### src/rtl/pillar_pkg.sv
// Shared types and constants for the Pillar core memory path.
// Latency: none (declarations only).
// Backpressure: n/a.
// Contents: FSM state enum, requester IDs, default bus widths.
package pillar_pkg;

    localparam int ADDR_W_DEF = 32;
    localparam int DATA_W_DEF = 32;

    typedef enum logic [1:0] {
        IDLE  = 2'd0,
        ISSUE = 2'd1,
        WAIT  = 2'd2,
        RESP  = 2'd3
    } arb_state_t;

    // Requester IDs double as the value of the round-robin last_grant flag.
    localparam logic REQ_IF = 1'b0;
    localparam logic REQ_D  = 1'b1;

endpackage

### src/rtl/mem_arbiter_if.sv
// Bundle of fetch, data and RAM-side signals around the memory arbiter.
// Latency: none (wires only).
// Backpressure: requesters hold req until gnt; the RAM side has none.
// Modports: slave = arbiter side, master = requesters plus RAM model.
interface mem_arbiter_if
    import pillar_pkg::*;
#(
    parameter int ADDR_W = ADDR_W_DEF,
    parameter int DATA_W = DATA_W_DEF
);
    // Fetch requester (read-only)
    logic              if_req_i;
    logic [ADDR_W-1:0] if_addr_i;
    logic              if_gnt_o;
    logic              if_rvalid_o;
    logic [DATA_W-1:0] if_rdata_o;

    // Load/store requester
    logic              d_req_i;
    logic              d_we_i;
    logic [ADDR_W-1:0] d_addr_i;
    logic [DATA_W-1:0] d_wdata_i;
    logic              d_gnt_o;
    logic              d_rvalid_o;
    logic [DATA_W-1:0] d_rdata_o;

    // Single synchronous RAM port
    logic              mem_we_o;
    logic [ADDR_W-1:0] mem_addr_o;
    logic [DATA_W-1:0] mem_wdata_o;
    logic [DATA_W-1:0] mem_rdata_i;

    logic              busy_o;

    modport slave (
        input  if_req_i, if_addr_i,
        input  d_req_i, d_we_i, d_addr_i, d_wdata_i,
        input  mem_rdata_i,
        output if_gnt_o, if_rvalid_o, if_rdata_o,
        output d_gnt_o, d_rvalid_o, d_rdata_o,
        output mem_we_o, mem_addr_o, mem_wdata_o,
        output busy_o
    );

    modport master (
        output if_req_i, if_addr_i,
        output d_req_i, d_we_i, d_addr_i, d_wdata_i,
        output mem_rdata_i,
        input  if_gnt_o, if_rvalid_o, if_rdata_o,
        input  d_gnt_o, d_rvalid_o, d_rdata_o,
        input  mem_we_o, mem_addr_o, mem_wdata_o,
        input  busy_o
    );

endinterface

### src/rtl/mem_arbiter.sv
// Round-robin arbiter sharing one synchronous RAM port between fetch and load/store.
// Latency: grant 1 cycle after request in IDLE; read data valid RD_LAT+2 cycles after request.
// Backpressure: requesters hold req until a one-cycle gnt; IDLE always separates transactions.
// Ports: clk, reset (sync, active-low), bus (mem_arbiter_if.slave: requesters + RAM port).
module mem_arbiter
    import pillar_pkg::*;
#(
    parameter int ADDR_W = ADDR_W_DEF,
    parameter int DATA_W = DATA_W_DEF,
    parameter int RD_LAT = 1            // legal range 1..4
) (
    input  logic          clk,
    input  logic          reset,
    mem_arbiter_if.slave  bus
);

    arb_state_t state;
    logic       last_grant;             // requester granted most recently
    logic       owner;                  // requester owning the current transaction
    logic       op_we;                  // current transaction is a write
    logic [2:0] wait_cnt;
    logic       pick;                   // winner if a transaction starts this cycle
    logic       pick_we;

    // A lone requester wins; on a tie the one not granted last wins.
    always_comb begin
        pick = REQ_IF;
        if (bus.if_req_i && bus.d_req_i) begin
            pick = ~last_grant;
        end else if (bus.d_req_i) begin
            pick = REQ_D;
        end
        pick_we = (pick == REQ_D) && bus.d_we_i;
    end

    // All outputs are registered: each transition loads the values the
    // destination state presents on the next cycle.
    always_ff @(posedge clk) begin
        if (!reset) begin
            state           <= IDLE;
            last_grant      <= REQ_D;
            owner           <= REQ_IF;
            op_we           <= 1'b0;
            wait_cnt        <= '0;
            bus.if_gnt_o    <= 1'b0;
            bus.if_rvalid_o <= 1'b0;
            bus.if_rdata_o  <= '0;
            bus.d_gnt_o     <= 1'b0;
            bus.d_rvalid_o  <= 1'b0;
            bus.d_rdata_o   <= '0;
            bus.mem_we_o    <= 1'b0;
            bus.mem_addr_o  <= '0;
            bus.mem_wdata_o <= '0;
            bus.busy_o      <= 1'b0;
        end else begin
            // Pulses default low every cycle.
            bus.if_gnt_o    <= 1'b0;
            bus.d_gnt_o     <= 1'b0;
            bus.if_rvalid_o <= 1'b0;
            bus.d_rvalid_o  <= 1'b0;

            case (state)
                IDLE: begin
                    if (bus.if_req_i || bus.d_req_i) begin
                        owner           <= pick;
                        op_we           <= pick_we;
                        bus.mem_addr_o  <= (pick == REQ_D) ? bus.d_addr_i : bus.if_addr_i;
                        bus.mem_we_o    <= pick_we;
                        bus.mem_wdata_o <= pick_we ? bus.d_wdata_i : '0;
                        bus.if_gnt_o    <= (pick == REQ_IF);
                        bus.d_gnt_o     <= (pick == REQ_D);
                        bus.busy_o      <= 1'b1;
                        state           <= ISSUE;
                    end
                end

                ISSUE: begin
                    last_grant      <= owner;
                    bus.mem_we_o    <= 1'b0;
                    bus.mem_wdata_o <= '0;
                    if (op_we) begin
                        bus.mem_addr_o <= '0;
                        bus.busy_o     <= 1'b0;
                        state          <= IDLE;
                    end else begin
                        // Address stays on the port through WAIT.
                        wait_cnt <= 3'(RD_LAT - 1);
                        state    <= WAIT;
                    end
                end

                WAIT: begin
                    if (wait_cnt == 3'd0) begin
                        if (owner == REQ_D) begin
                            bus.d_rdata_o  <= bus.mem_rdata_i;
                            bus.d_rvalid_o <= 1'b1;
                        end else begin
                            bus.if_rdata_o  <= bus.mem_rdata_i;
                            bus.if_rvalid_o <= 1'b1;
                        end
                        bus.mem_addr_o <= '0;
                        state          <= RESP;
                    end else begin
                        wait_cnt <= wait_cnt - 3'd1;
                    end
                end

                RESP: begin
                    bus.busy_o <= 1'b0;
                    state      <= IDLE;
                end

                default: begin
                    state <= IDLE;
                end
            endcase
        end
    end

endmodule

### src/flat_wrapper.sv
// flat-port wrapper written by rule: the top's interface ports become plain ports
module mem_arbiter_flat import pillar_pkg::*;
#(
    parameter int ADDR_W = ADDR_W_DEF,
    parameter int DATA_W = DATA_W_DEF,
    parameter int RD_LAT = 1                               
)
  (clk, reset, bus_if_req_i, bus_if_addr_i, bus_d_req_i, bus_d_we_i, bus_d_addr_i, bus_d_wdata_i, bus_mem_rdata_i, bus_if_gnt_o, bus_if_rvalid_o, bus_if_rdata_o, bus_d_gnt_o, bus_d_rvalid_o, bus_d_rdata_o, bus_mem_we_o, bus_mem_addr_o, bus_mem_wdata_o, bus_busy_o);
  mem_arbiter_if #(.ADDR_W(ADDR_W), .DATA_W(DATA_W)) bus_i ();
  input  logic clk;
  input  logic reset;
  input wire logic [$bits(bus_i.if_req_i)-1:0] bus_if_req_i;
  input wire logic [$bits(bus_i.if_addr_i)-1:0] bus_if_addr_i;
  input wire logic [$bits(bus_i.d_req_i)-1:0] bus_d_req_i;
  input wire logic [$bits(bus_i.d_we_i)-1:0] bus_d_we_i;
  input wire logic [$bits(bus_i.d_addr_i)-1:0] bus_d_addr_i;
  input wire logic [$bits(bus_i.d_wdata_i)-1:0] bus_d_wdata_i;
  input wire logic [$bits(bus_i.mem_rdata_i)-1:0] bus_mem_rdata_i;
  output wire logic [$bits(bus_i.if_gnt_o)-1:0] bus_if_gnt_o;
  output wire logic [$bits(bus_i.if_rvalid_o)-1:0] bus_if_rvalid_o;
  output wire logic [$bits(bus_i.if_rdata_o)-1:0] bus_if_rdata_o;
  output wire logic [$bits(bus_i.d_gnt_o)-1:0] bus_d_gnt_o;
  output wire logic [$bits(bus_i.d_rvalid_o)-1:0] bus_d_rvalid_o;
  output wire logic [$bits(bus_i.d_rdata_o)-1:0] bus_d_rdata_o;
  output wire logic [$bits(bus_i.mem_we_o)-1:0] bus_mem_we_o;
  output wire logic [$bits(bus_i.mem_addr_o)-1:0] bus_mem_addr_o;
  output wire logic [$bits(bus_i.mem_wdata_o)-1:0] bus_mem_wdata_o;
  output wire logic [$bits(bus_i.busy_o)-1:0] bus_busy_o;
  assign bus_i.if_req_i = bus_if_req_i;
  assign bus_i.if_addr_i = bus_if_addr_i;
  assign bus_i.d_req_i = bus_d_req_i;
  assign bus_i.d_we_i = bus_d_we_i;
  assign bus_i.d_addr_i = bus_d_addr_i;
  assign bus_i.d_wdata_i = bus_d_wdata_i;
  assign bus_i.mem_rdata_i = bus_mem_rdata_i;
  assign bus_if_gnt_o = bus_i.if_gnt_o;
  assign bus_if_rvalid_o = bus_i.if_rvalid_o;
  assign bus_if_rdata_o = bus_i.if_rdata_o;
  assign bus_d_gnt_o = bus_i.d_gnt_o;
  assign bus_d_rvalid_o = bus_i.d_rvalid_o;
  assign bus_d_rdata_o = bus_i.d_rdata_o;
  assign bus_mem_we_o = bus_i.mem_we_o;
  assign bus_mem_addr_o = bus_i.mem_addr_o;
  assign bus_mem_wdata_o = bus_i.mem_wdata_o;
  assign bus_busy_o = bus_i.busy_o;
  mem_arbiter #(.ADDR_W(ADDR_W), .DATA_W(DATA_W), .RD_LAT(RD_LAT)) u_core (.clk(clk), .reset(reset), .bus(bus_i));
endmodule
### config.mk
export PLATFORM = asap7
export DESIGN_NAME = mem_arbiter_flat
export DESIGN_NICKNAME = d
export VERILOG_FILES = /design/src/rtl/pillar_pkg.sv /design/src/rtl/mem_arbiter_if.sv /design/src/rtl/mem_arbiter.sv /design/src/flat_wrapper.sv
export SDC_FILE = /design/constraint.sdc
export NUM_CORES = 1
export LEC_CHECK = 0
export BUFFER_PORTS_ARGS = -buffer_cell BUFx3_ASAP7_75t_R
export CELL_PAD_IN_SITES_DETAIL_PLACEMENT = 0
export CELL_PAD_IN_SITES_GLOBAL_PLACEMENT = 1
export CORE_MARGIN = 1
export CORE_UTILIZATION = 35
export CORNER = WC
export CTS_CLUSTER_DIAMETER = 30
export DETAILED_ROUTE_END_ITERATION = 16
export PLACE_DENSITY_LB_ADDON = 0.25
export SLEW_MARGIN = 15
export SYNTH_ARGS = -nofsm -noshare
export SYNTH_HDL_FRONTEND = slang
export SYNTH_SLANG_ARGS = --single-unit
### constraint.sdc
# times in ps, capacitances in fF
create_clock -name clk -period 980 [get_ports clk]
set_clock_uncertainty 5 [all_clocks]
set_input_delay 245 -clock clk [delete_from_list [all_inputs] [get_ports clk]]
set_output_delay 245 -clock clk [all_outputs]
set_load 5 [all_outputs]
After elaboration in Yosys (flattened, before gate mapping)

Cells that the tools add are included.

Logic and storage cells: 70
Output and inout port bits: 134
Flip-flop bits (word level): 142

$add $sub $neg: 1
Muxes and demuxes: 24
Bitwise operators: 3
Reductions and logical operators: 19
Equal/unequal tests: 8

Operator list:

| kind                | number |
|---|---|
| $mux 32             | 6 |
| $pmux 32 s3         | 1 |
| $pmux 32 s2         | 1 |
| $reduce_and 3->1    | 6 |
| $pmux 2 s4          | 1 |
| $mux 1              | 7 |
| $mux 2              | 3 |
| $mux 3              | 2 |
| $ne 2x1->1 const B  | 3 |
| $pmux 3 s2          | 1 |
| $reduce_and 2->1    | 3 |
| $reduce_bool 3->1   | 2 |
| $eq 2x2->1 const B  | 2 |
| $ne 2x2->1 const B  | 2 |
| $reduce_and 4->1    | 1 |
| $reduce_bool 2->1   | 2 |
| $logic_not 3->1     | 1 |
| $not 1->1           | 3 |
| $pmux 1 s3          | 1 |
| $sub 3x1->3 const B | 1 |
| $eq 2x1->1 const B  | 1 |
| $logic_and 1x1->1   | 2 |
| $logic_not 2->1     | 1 |
| $pmux 1 s2          | 1 |
| $logic_or 1x1->1    | 1 |

Longest topological paths before layout

Gate-level depths: netlist (run 1).

Depth in word-level cells: 6
Gate-level depth with buffers: 8
Gate-level depth less buffers: 4

Least setup slack after synthesis (run 1)

Ideal clock, no wire load.

Path type: input to register
Start: input port bus_if_req_i
End: register, netlist name u_core.bus.mem_addr_o[10]
Path buffers: 4
Arrival time: 543.7 ps
Required time: 948.2 ps
Stages: 8
Path slack: 404.4 ps
Setup time: 26.8 ps
Cells stage by stage: BUFx6f -> OA211x2 -> BUFx6f -> AO31x2 -> NOR2x1 -> BUFx4f -> OA211x2 -> BUFx6f

Word-level cells in the longest chain between the ends: 5

RTL lines:

| what              | RTL line           | RTL |
|---|---|---|
| start, declared   | flat_wrapper.sv:12 | `input wire logic [$bits(bus_i.if_req_i)-1:0] bus_if_req_i;` |
| $logic_and 1x1->1 | mem_arbiter.sv:28  | `if (bus.if_req_i && bus.d_req_i) begin` |
| $mux 1            | mem_arbiter.sv:28  |  |
| $mux 32           | mem_arbiter.sv:67  | `bus.mem_addr_o <= (pick == REQ_D) ? bus.d_addr_i : bus.if_addr_i;` |
| $mux 32           | mem_arbiter.sv:64  | `if (bus.if_req_i \|\| bus.d_req_i) begin` |
| $pmux 32 s3       | mem_arbiter.sv:62  | `case (state)` |

Parallel ways exist; a longest one is shown, timed or not. The select of a mux whose other input is x is not followed.
A chain may end at the register's enable or synchronous reset.

Worst setup path after layout (run 1)

Start: input port bus_if_req_i
End: register, netlist name u_core.bus.mem_addr_o[2]

Word-level cells in the longest chain between the ends: 5

RTL lines:

| what              | RTL line |
|---|---|
| $logic_and 1x1->1 | mem_arbiter.sv:28 |
| $mux 1            | mem_arbiter.sv:28 |
| $mux 32           | mem_arbiter.sv:67 |
| $mux 32           | mem_arbiter.sv:64 |
| $pmux 32 s3       | mem_arbiter.sv:62 |

Parallel ways exist; a longest one is shown, timed or not. The select of a mux whose other input is x is not followed.

==> impl_metrics.toml, run 1 <==
[run_status]
status = "finished, final reports clean"

[sta]
rsz0062_at_grt = "no"
report.final.setup_viol = 0
maxSlewViolCount = 0
fin_ws_ps = 369
finalSetupTns_ps = 0
hold_violations = 0
relSlewSlack_pct = 25.1
post-route-period-util_pct = 62.4
period_needed_ps = 611
fmax_mhz = 1640
worst-slew-pin-transition_ps = 240

[placement]
dp_hpwl_mm = 1.70
dpl-instance-area_um2 = 118
port_buffers = 266
dp_slack_ps = 243
globalplace.congestion = 0.551

[run]
maxCapViolCount = 0

[yosys]
yosys_warnings = 1
synth_nets = 950
synth.area.top_cells = "DFFHQNx1 40%, OA211x2 15%, BUFx2 8.2%, AO211x2 7.1%, INVx1 6.1%"
yosysTopAreaCellShare_pct = 39.5
syn_area_um2 = 105
ys_types = 26
yosys_register_bits = 142
synth_top_cell_by_area = "DFFHQNx1"
seq_area_frac_synth_pct = 39.5
avgSynthCellArea_um2 = 0.128
synth_cells = 817

[worst_setup_path]
crit_type = "in -> reg"
cp_slowest_cell = "NOR2x1"
worstPathArrival_ps = 702
path_common_cell = "OA211x2"
reg2reg_from = "u_core.state[1]"
endpoint_kind = "flop"
slowest_delay_ps = 101
cp.required_ps = 1071
crit_path_start = "bus_if_req_i"
critPathBufInv = 2
path_cells = "BUFx3, OA211x2, AO31x2, NOR2x1, BUFx2, OA211x2"
cp_top_family = "compound AO/OA/AOI/OAI gates"
start_kind = "input port"
critPathMaxFanout = 35

[worst_hold_path]
min-delay-start = "u_core.wait_cnt[2]"
hold_class = "reg -> reg"

[pwr]
p_per_area_mw_per_mm2 = 3490
leakage_uw = 1.80
power_uw = 437
ir_worst_vdd_mv = 1.24

[clocking]
cts_sinks = 142
cts_tree = "built"
htree_num_levels = 4
clk_latency_ps = 128
cts_buffer_depth = 2
cts_root_buf = "BUFx4"
cts_setup_buffers = 0
cts_hold_buffers = 0
ctsResizeCount = 0
cts_buffers = 17
clk_pin_slew_ps = 24

[drt]
wl_m2_mm = 1.00
dr_total_vias = 7369
wire_per_inst_um = 2.27
via_per_inst = 6.75
top_layer = "M5"
antenna_left = 0
wl_m3_mm = 1.05
drc = 0
drt_pre_antenna_iters = 4
drt_iter0_drc = 241
routed_wirelength_mm = 2.48
dr_wl_m4_um = 303

[final_layout]
nFillCells = 1522
finalNetCount = 1085
area_delta_synth_final_pct = 19.4
drive_gt1_share_pct = 60.6
n_antenna_cell = 0
postLayoutCoreUtil_pct = 42.7
final_common_cell = "BUFx3"
stdcell_area_um2 = 125
final_cell_mix = "265 x BUFx3, 144 x INVx1, 142 x DFFHQNx1, 132 x OA211x2, 65 x OR2x2"

[floorplan]
die_area_um2 = 372
core-area_um2 = 293
die_w_um = 19.3
io_pins = 267
rows = 63
die_y_um = 19.3
start_util_pct = 35.7

[global_route]
grt_pass1_wl_mm = 3.75
gr-total-overflow = 0
first_global_vias = 6893
grt_max_degree = 75
gr-usage-all-layers_pct = 8.08
==> flip-flops by register name, summed over array words and instances, names as in the netlist <==
signal	flops
u_core.bus.if_rvalid_o	1
u_core.bus.if_rdata_o	32
u_core.bus.mem_addr_o	32
u_core.bus.mem_we_o	1
u_core.bus.d_rdata_o	32
u_core.bus.d_rvalid_o	1
u_core.bus.d_gnt_o	1
u_core.op_we	1
u_core.wait_cnt	3
u_core.bus.if_gnt_o	1
u_core.owner	1
u_core.bus.busy_o	1
u_core.bus.mem_wdata_o	32
u_core.last_grant	1
u_core.state	2
==> power breakdown <==
| part | internal [uW] | total, uW | switching (uW) |
|---|---|---|---|
| Clock | 88.6 | 152 | 63.5 |
| Combinational | 57.7 | 123 | 64.0 |
| Sequential | 157 | 162 | 4.26 |
==> cell usage after synthesis <==
master,count
AND2x2,36
AND2x4,1
AND3x1,8
AND4x1,2
AO211x2,32
AO21x1,5
AO22x1,2
AO31x2,1
AO32x1,32
AOI21x1,1
BUFx2,118
BUFx3,4
BUFx4f,4
BUFx5,1
BUFx6f,36
DFFHQNx1,142
INVx1,146
NAND2x1,3
NAND3x1,2
NOR2x1,4
OA211x2,132
OA21x2,4
OAI21x1,1
OR2x2,65
OR3x1,34
XNOR2x2,1
==> worst register-to-register path: stages (launching register included) <==
cell	delay [ps]
DFFHQNx1	126
INVx1	91
AND2x4	87
NOR2x1	134
BUFx2	91
OA211x2	53
==> layout make-up <==
| type | count | area [um^2] | share of cell area (%) |
|---|---|---|---|
| clock buffers | 21 | 4.80 | 3.84 |
| multi-input cells | 366 | 42.1 | 33.7 |
| well taps | 126 | 3.67 | 2.94 |
| repair buffers | 279 | 24.5 | 19.6 |
| flip-flops and latches | 142 | 41.4 | 33.1 |
| inverters | 146 | 6.42 | 5.13 |
| clock inverters | 11 | 2.06 | 1.64 |
==> cell families (layout without fill, tap and decap cells) <==
family	count (synthesis)	after routing	synth area share, %
buffers and inverters	309	457	20.2
AO/OA/AOI/OAI	210	210	26.9
AND/OR/NAND/NOR	155	155	13.2
flip-flops	142	142	39.5
XOR/XNOR	1	1	0.153
==> final timing paths <==
check                                   to  slack [ps]  depth (start not counted)
setup / recovery  u_core.bus.mem_addr_o[2]         369                          6
hold / removal          u_core.wait_cnt[2]          94                          2
setup reg to reg  u_core.bus.mem_addr_o[2]         370                          5
hold reg to reg         u_core.wait_cnt[2]          94                          2
==> metal layers <==
| layer | global-route usage [%] | vias to the layer above |
|---|---|---|
| M6 | 0 | 0 |
| M1 | - | 2912 |
| M7 | 0 | - |
| M4 | 4.78 | 141 |
| M3 | 14.1 | 437 |
| M2 | 18.2 | 3879 |
| M5 | 2.88 | 0 |
==> through the flow <==
step	hold slack [ps]	instances
after floorplan	85.9	817
after global placement	92.9	1057
after detailed placement	92.4	1057
after CTS	95.1	1089
after global routing	102	1091
final	94.5	1091
Power figures use the tool's default switching activity.
==> run 2, diff against run 1 <==
==> constraint.sdc (replaced) <==
# times in ps, capacitances in fF
create_clock -name clk -period 610 [get_ports clk]
set_clock_uncertainty 5 [all_clocks]
set_input_delay 152.5 -clock clk [delete_from_list [all_inputs] [get_ports clk]]
set_output_delay 152.5 -clock clk [all_outputs]
set_load 5 [all_outputs]
==> impl_metrics.toml, run 2 (synthesis gave the netlist of run 1 again) <==
[run_status]
status = "finished, final reports clean"

[final_layout]
final_common_cell = "BUFx3"
area_delta_synth_final_pct = 19.5
fin_cells = 1096
drive_gt1_share_pct = 60.8
final_cell_mix = "269 x BUFx3, 144 x INVx1, 142 x DFFHQNx1, 132 x OA211x2, 65 x OR2x2"
n_antenna_cell = 0
finalNetCount = 1090

[drt]
dr_total_vias = 7452
routed_wirelength_mm = 2.52
drt_pre_antenna_iters = 4
drc = 0
wire_per_inst_um = 2.30
via_per_inst = 6.80
antenna_left = 0
drt_iter0_drc = 200

[clocking]
htree_num_levels = 4
cts_root_buf = "BUFx4"
ctsResizeCount = 0
cts_sinks = 142
cts_tree = "built"
clk_pin_slew_ps = 26
cts_buffers = 17
cts_setup_buffers = 0
clk_latency_ps = 124
cts_hold_buffers = 0
cts_buffer_depth = 2

[pwr]
leakage_uw = 1.80
p_per_area_mw_per_mm2 = 5480
pwr-share-seq_pct = 37.8
p_int_uw = 472
power_switching_uw = 212
p_sw_share_pct = 30.9
power.share.clock_pct = 33.3
ir_worst_vdd_mv = 2.13
combPwrFrac_pct = 28.9

[sta]
finalSetupTns_ps = 0
period_needed_ps = 497
maxSlewViolCount = 0
rsz0062_at_grt = "no"
post-route-period-util_pct = 81.5
fmax_mhz = 2010
worst-slew-pin-transition_ps = 254
hold_violations = 0
report.final.setup_viol = 0
relSlewSlack_pct = 20.7

[worst_setup_path]
path_cells = "INVx1, NAND3x1, BUFx2, OR2x2, OA211x2"
reg2regPathDepth = 5
start_kind = "flop"
worstPathArrival_ps = 592
critPathMaxFanout = 32
critPathBufInv = 2
endpoint_kind = "flop"
cp_top_family = "buffers and inverters"
cp_slowest_cell = "DFFHQNx1"
cp.required_ps = 705
crit_type = "reg -> reg"
slowest_delay_ps = 121
r2r_setup_slack_ps = 113
reg2reg_from = "u_core.state[1]"
r2r_end = "u_core.bus.if_rdata_o[10]"

[floorplan]
start_util_pct = 35.7
rows = 63
io_pins = 267
die_y_um = 19.3
core-area_um2 = 293
die_area_um2 = 372
die_w_um = 19.3

[worst_hold_path]
worstHoldEndpoint = "u_core.bus.mem_wdata_o[22]"
whs_path_depth = 3
hold_class = "in -> reg"
min-delay-start = "bus_d_wdata_i[22]"

[placement]
place_inst = 1062
port_buffers = 266
globalplace.congestion = 0.550
dp_hpwl_mm = 1.72

[global_route]
first_global_vias = 6899
grt_busiest_layer = "M2"
grt_max_degree = 68
gr-total-overflow = 0
gr-usage-all-layers_pct = 8.14
grtUsagem4_pct = 4.66
m3_usage_pct = 13.7
use_m2_pct = 18.7
grt_pass1_wl_mm = 3.77

[run]
maxCapViolCount = 0
run 2: metrics by stage:
| stage | power [uW] | hold slack, ps | worst slack [ps] | cell area [um^2] | util (%) |
|---|---|---|---|---|---|
| after floorplan | 445 | 85.9 | 127 | 105 | - |
| after global placement | 465 | 93.2 | 95.1 | 118 | 40.4 |
| after detailed placement | 465 | 93.1 | 94.6 | 118 | 40.4 |
| after CTS | 690 | 76.6 | 113 | 125 | 42.6 |
| after global routing | 707 | 70.7 | 86.2 | 125 | 42.7 |
| final | 686 | 80.7 | 113 | 125 | 42.7 |
run 2: how the worst max path moves through the flow:
stage / startpoint / to / slack, ps / cells after the start
floorplan: bus_if_req_i / u_core.bus.mem_addr_o[10] / 127 / 8
CTS: u_core.state[1] / u_core.bus.if_rdata_o[10] / 113 / 5
global placement: bus_d_req_i / u_core.bus.mem_addr_o[5] / 95 / 6
detailed placement: bus_d_req_i / u_core.bus.mem_addr_o[0] / 95 / 6
finish: u_core.state[1] / u_core.bus.if_rdata_o[10] / 113 / 5
global route: u_core.state[1] / u_core.bus.if_rdata_o[10] / 86 / 5
run 2: per-layer routing:
layer,vias to the layer above,share of wire (%),routed length (um)
M7,-,0,0
M6,0,0,0
M5,0,6.1,154
M4,156,13,322
M3,488,40,1020
M2,3886,41,1030
M1,2922,-,-
run 2: tightest hold or removal path, stage by stage:
cell	delay [ps]
BUFx3	21
AO32x1	31
AND2x2	27
run 2: final cells by class:
type                            count  area, um^2
Clock buffer                       20        4.21
Timing Repair Buffer              284        25.1
Clock inverter                     12        2.22
Sequential cell                   142        41.4
Fill cell                        1517         168
Multi-Input combinational cell    366        42.1
Inverter                          146        6.42
Tap cell                          126        3.67
run 2: power by group through the flow:
stage          Sequential, uW  Clock [uW]  Combinational (uW)
3_3_place_gp              267           0                 198
5_1_grt                   260         239                 207
4_1_cts                   260         232                 198
3_5_place_dp              267           0                 198
2_1_floorplan             266           0                 179
6_report                  259         228                 198
==> run 3, diff against run 2 <==
==> constraint.sdc (replaced) <==
# times in ps, capacitances in fF
create_clock -name clk -period 430 [get_ports clk]
set_clock_uncertainty 5 [all_clocks]
set_input_delay 107.5 -clock clk [delete_from_list [all_inputs] [get_ports clk]]
set_output_delay 107.5 -clock clk [all_outputs]
set_load 5 [all_outputs]
==> impl_metrics.toml, run 3 (synthesis gave the netlist of run 1 again) <==
[global_route]
use_m2_pct = 18.2
grtUsagem4_pct = 4.38
m3_usage_pct = 14.3
gr-total-overflow = 0
grt_busiest_layer = "M2"
grt_max_degree = 40
first_global_vias = 7072
gr-usage-all-layers_pct = 8.09
grt_pass1_wl_mm = 3.76

[final_layout]
final_cell_mix = "271 x BUFx3, 144 x INVx1, 142 x DFFHQNx1, 132 x OA211x2, 65 x OR2x2"
drive_gt1_share_pct = 61.4
area_delta_synth_final_pct = 21.7
fin_cells = 1109
final_common_cell = "BUFx3"
n_antenna_cell = 0
finalNetCount = 1103

[run]
maxCapViolCount = 0

[pwr]
leakage_uw = 1.84
ir_worst_vdd_mv = 1.91
p_per_area_mw_per_mm2 = 7670
power_uw = 977

[worst_setup_path]
path_cells = "BUFx2, XNOR2x2, OA211x2, OA211x2"
crit_type = "reg -> reg"
slowest_delay_ps = 101
endpoint_kind = "flop"
cp.required_ps = 538
critPathBufInv = 1
worstPathArrival_ps = 520
cp_top_family = "compound AO/OA/AOI/OAI gates"
start_kind = "flop"
cp_slowest_cell = "XNOR2x2"
r2r_setup_slack_ps = 18
critPathMaxFanout = 32
path_common_cell = "OA211x2"

[drt]
dr_total_vias = 7391
drt_pre_antenna_iters = 6
via_per_inst = 6.66
drc = 0
routed_wirelength_mm = 2.49
wire_per_inst_um = 2.24
drt_iter0_drc = 114
antenna_left = 0

[placement]
globalplace.congestion = 0.535
dp_hpwl_mm = 1.76
port_buffers = 266
place_inst = 1077

[floorplan]
die_area_um2 = 372
io_pins = 267
die_w_um = 19.3
core-area_um2 = 293
start_util_pct = 35.7
die_y_um = 19.3
rows = 63

[sta]
period_needed_ps = 412
hold_violations = 0
post-route-period-util_pct = 95.9
fmax_mhz = 2430
report.final.setup_viol = 0
relSlewSlack_pct = 54.3
worst-slew-pin-transition_ps = 146
rsz0062_at_grt = "no"
maxSlewViolCount = 0

[clocking]
cts_root_buf = "BUFx4"
clk_latency_ps = 124
cts_sinks = 142
clk_pin_slew_ps = 29
cts_tree = "built"
htree_num_levels = 4
cts_buffer_depth = 2
cts_buffers = 17
cts_hold_buffers = 0
ctsResizeCount = 0
cts_setup_buffers = 0

[run_status]
status = "finished, final reports clean"

[worst_hold_path]
hold_class = "in -> reg"
==> run 3: cell types whose count changed in the layout (fill, tap and decap cells not counted), moves of 2 or more <==
| cell | before | now |
|---|---|---|
| BUFx10 | 19 | 16 |
| INVx6 | 4 | 1 |
| CKINVDCx8 | 1 | 5 |
| BUFx3 | 269 | 271 |
| BUFx6f | 3 | 14 |
==> run 3: layout make-up <==
cell class | count | area [um^2]
clock buffer | 19 | 3.92
inverter | 146 | 6.42
clock inverter | 13 | 3.12
tap | 126 | 3.67
timing repair buffer | 297 | 26.7
sequential | 142 | 41.4
multi-input combinational | 366 | 42.2
fill | 1499 | 166
==> run 3: where the power goes <==
group	total [uW]	internal, uW	switching, uW
Sequential	367	358	8.77
Clock	321	169	152
Combinational	289	139	149
Total	977	666	310
==> run 3: metal layers <==
layer  wire (um)  share of wire (%)
M2          1010                 41
M3          1050                 42
M4           273                 11
M5           153                6.2
M6             1              0.040
M7             0                  0
==> run 3: stage by stage <==
step                      hold slack (ps)  area (um^2)  setup TNS [ps]  utilization, %  setup WS, ps
after floorplan                      85.9          105           -81.6               -         -4.05
after global placement               91.9          120               0            41.1          25.6
after detailed placement             91.1          120               0            41.1          26.9
after CTS                            30.5          127               0            43.5          21.4
after global routing                 25.5          127               0            43.5          4.99
final                                34.0          127               0            43.5          17.7
==> run 3: path summary, 6_finish.rpt <==
check / depth (start not counted) / endpoint / startpoint
max: 4 / u_core.bus.mem_addr_o[7] / u_core.state[1]
min: 3 / u_core.bus.mem_wdata_o[31] / bus_d_wdata_i[31]
max reg2reg: 4 / u_core.bus.mem_addr_o[7] / u_core.state[1]
min reg2reg: 2 / u_core.wait_cnt[2] / u_core.wait_cnt[2]
==> run 3: worst register-to-register path: cells and delay by family (launching register included) <==
kind	cells	stage delay, ps
flops	1	97
buf+inv	1	52
compound gates	2	147
xor+xnor	1	102
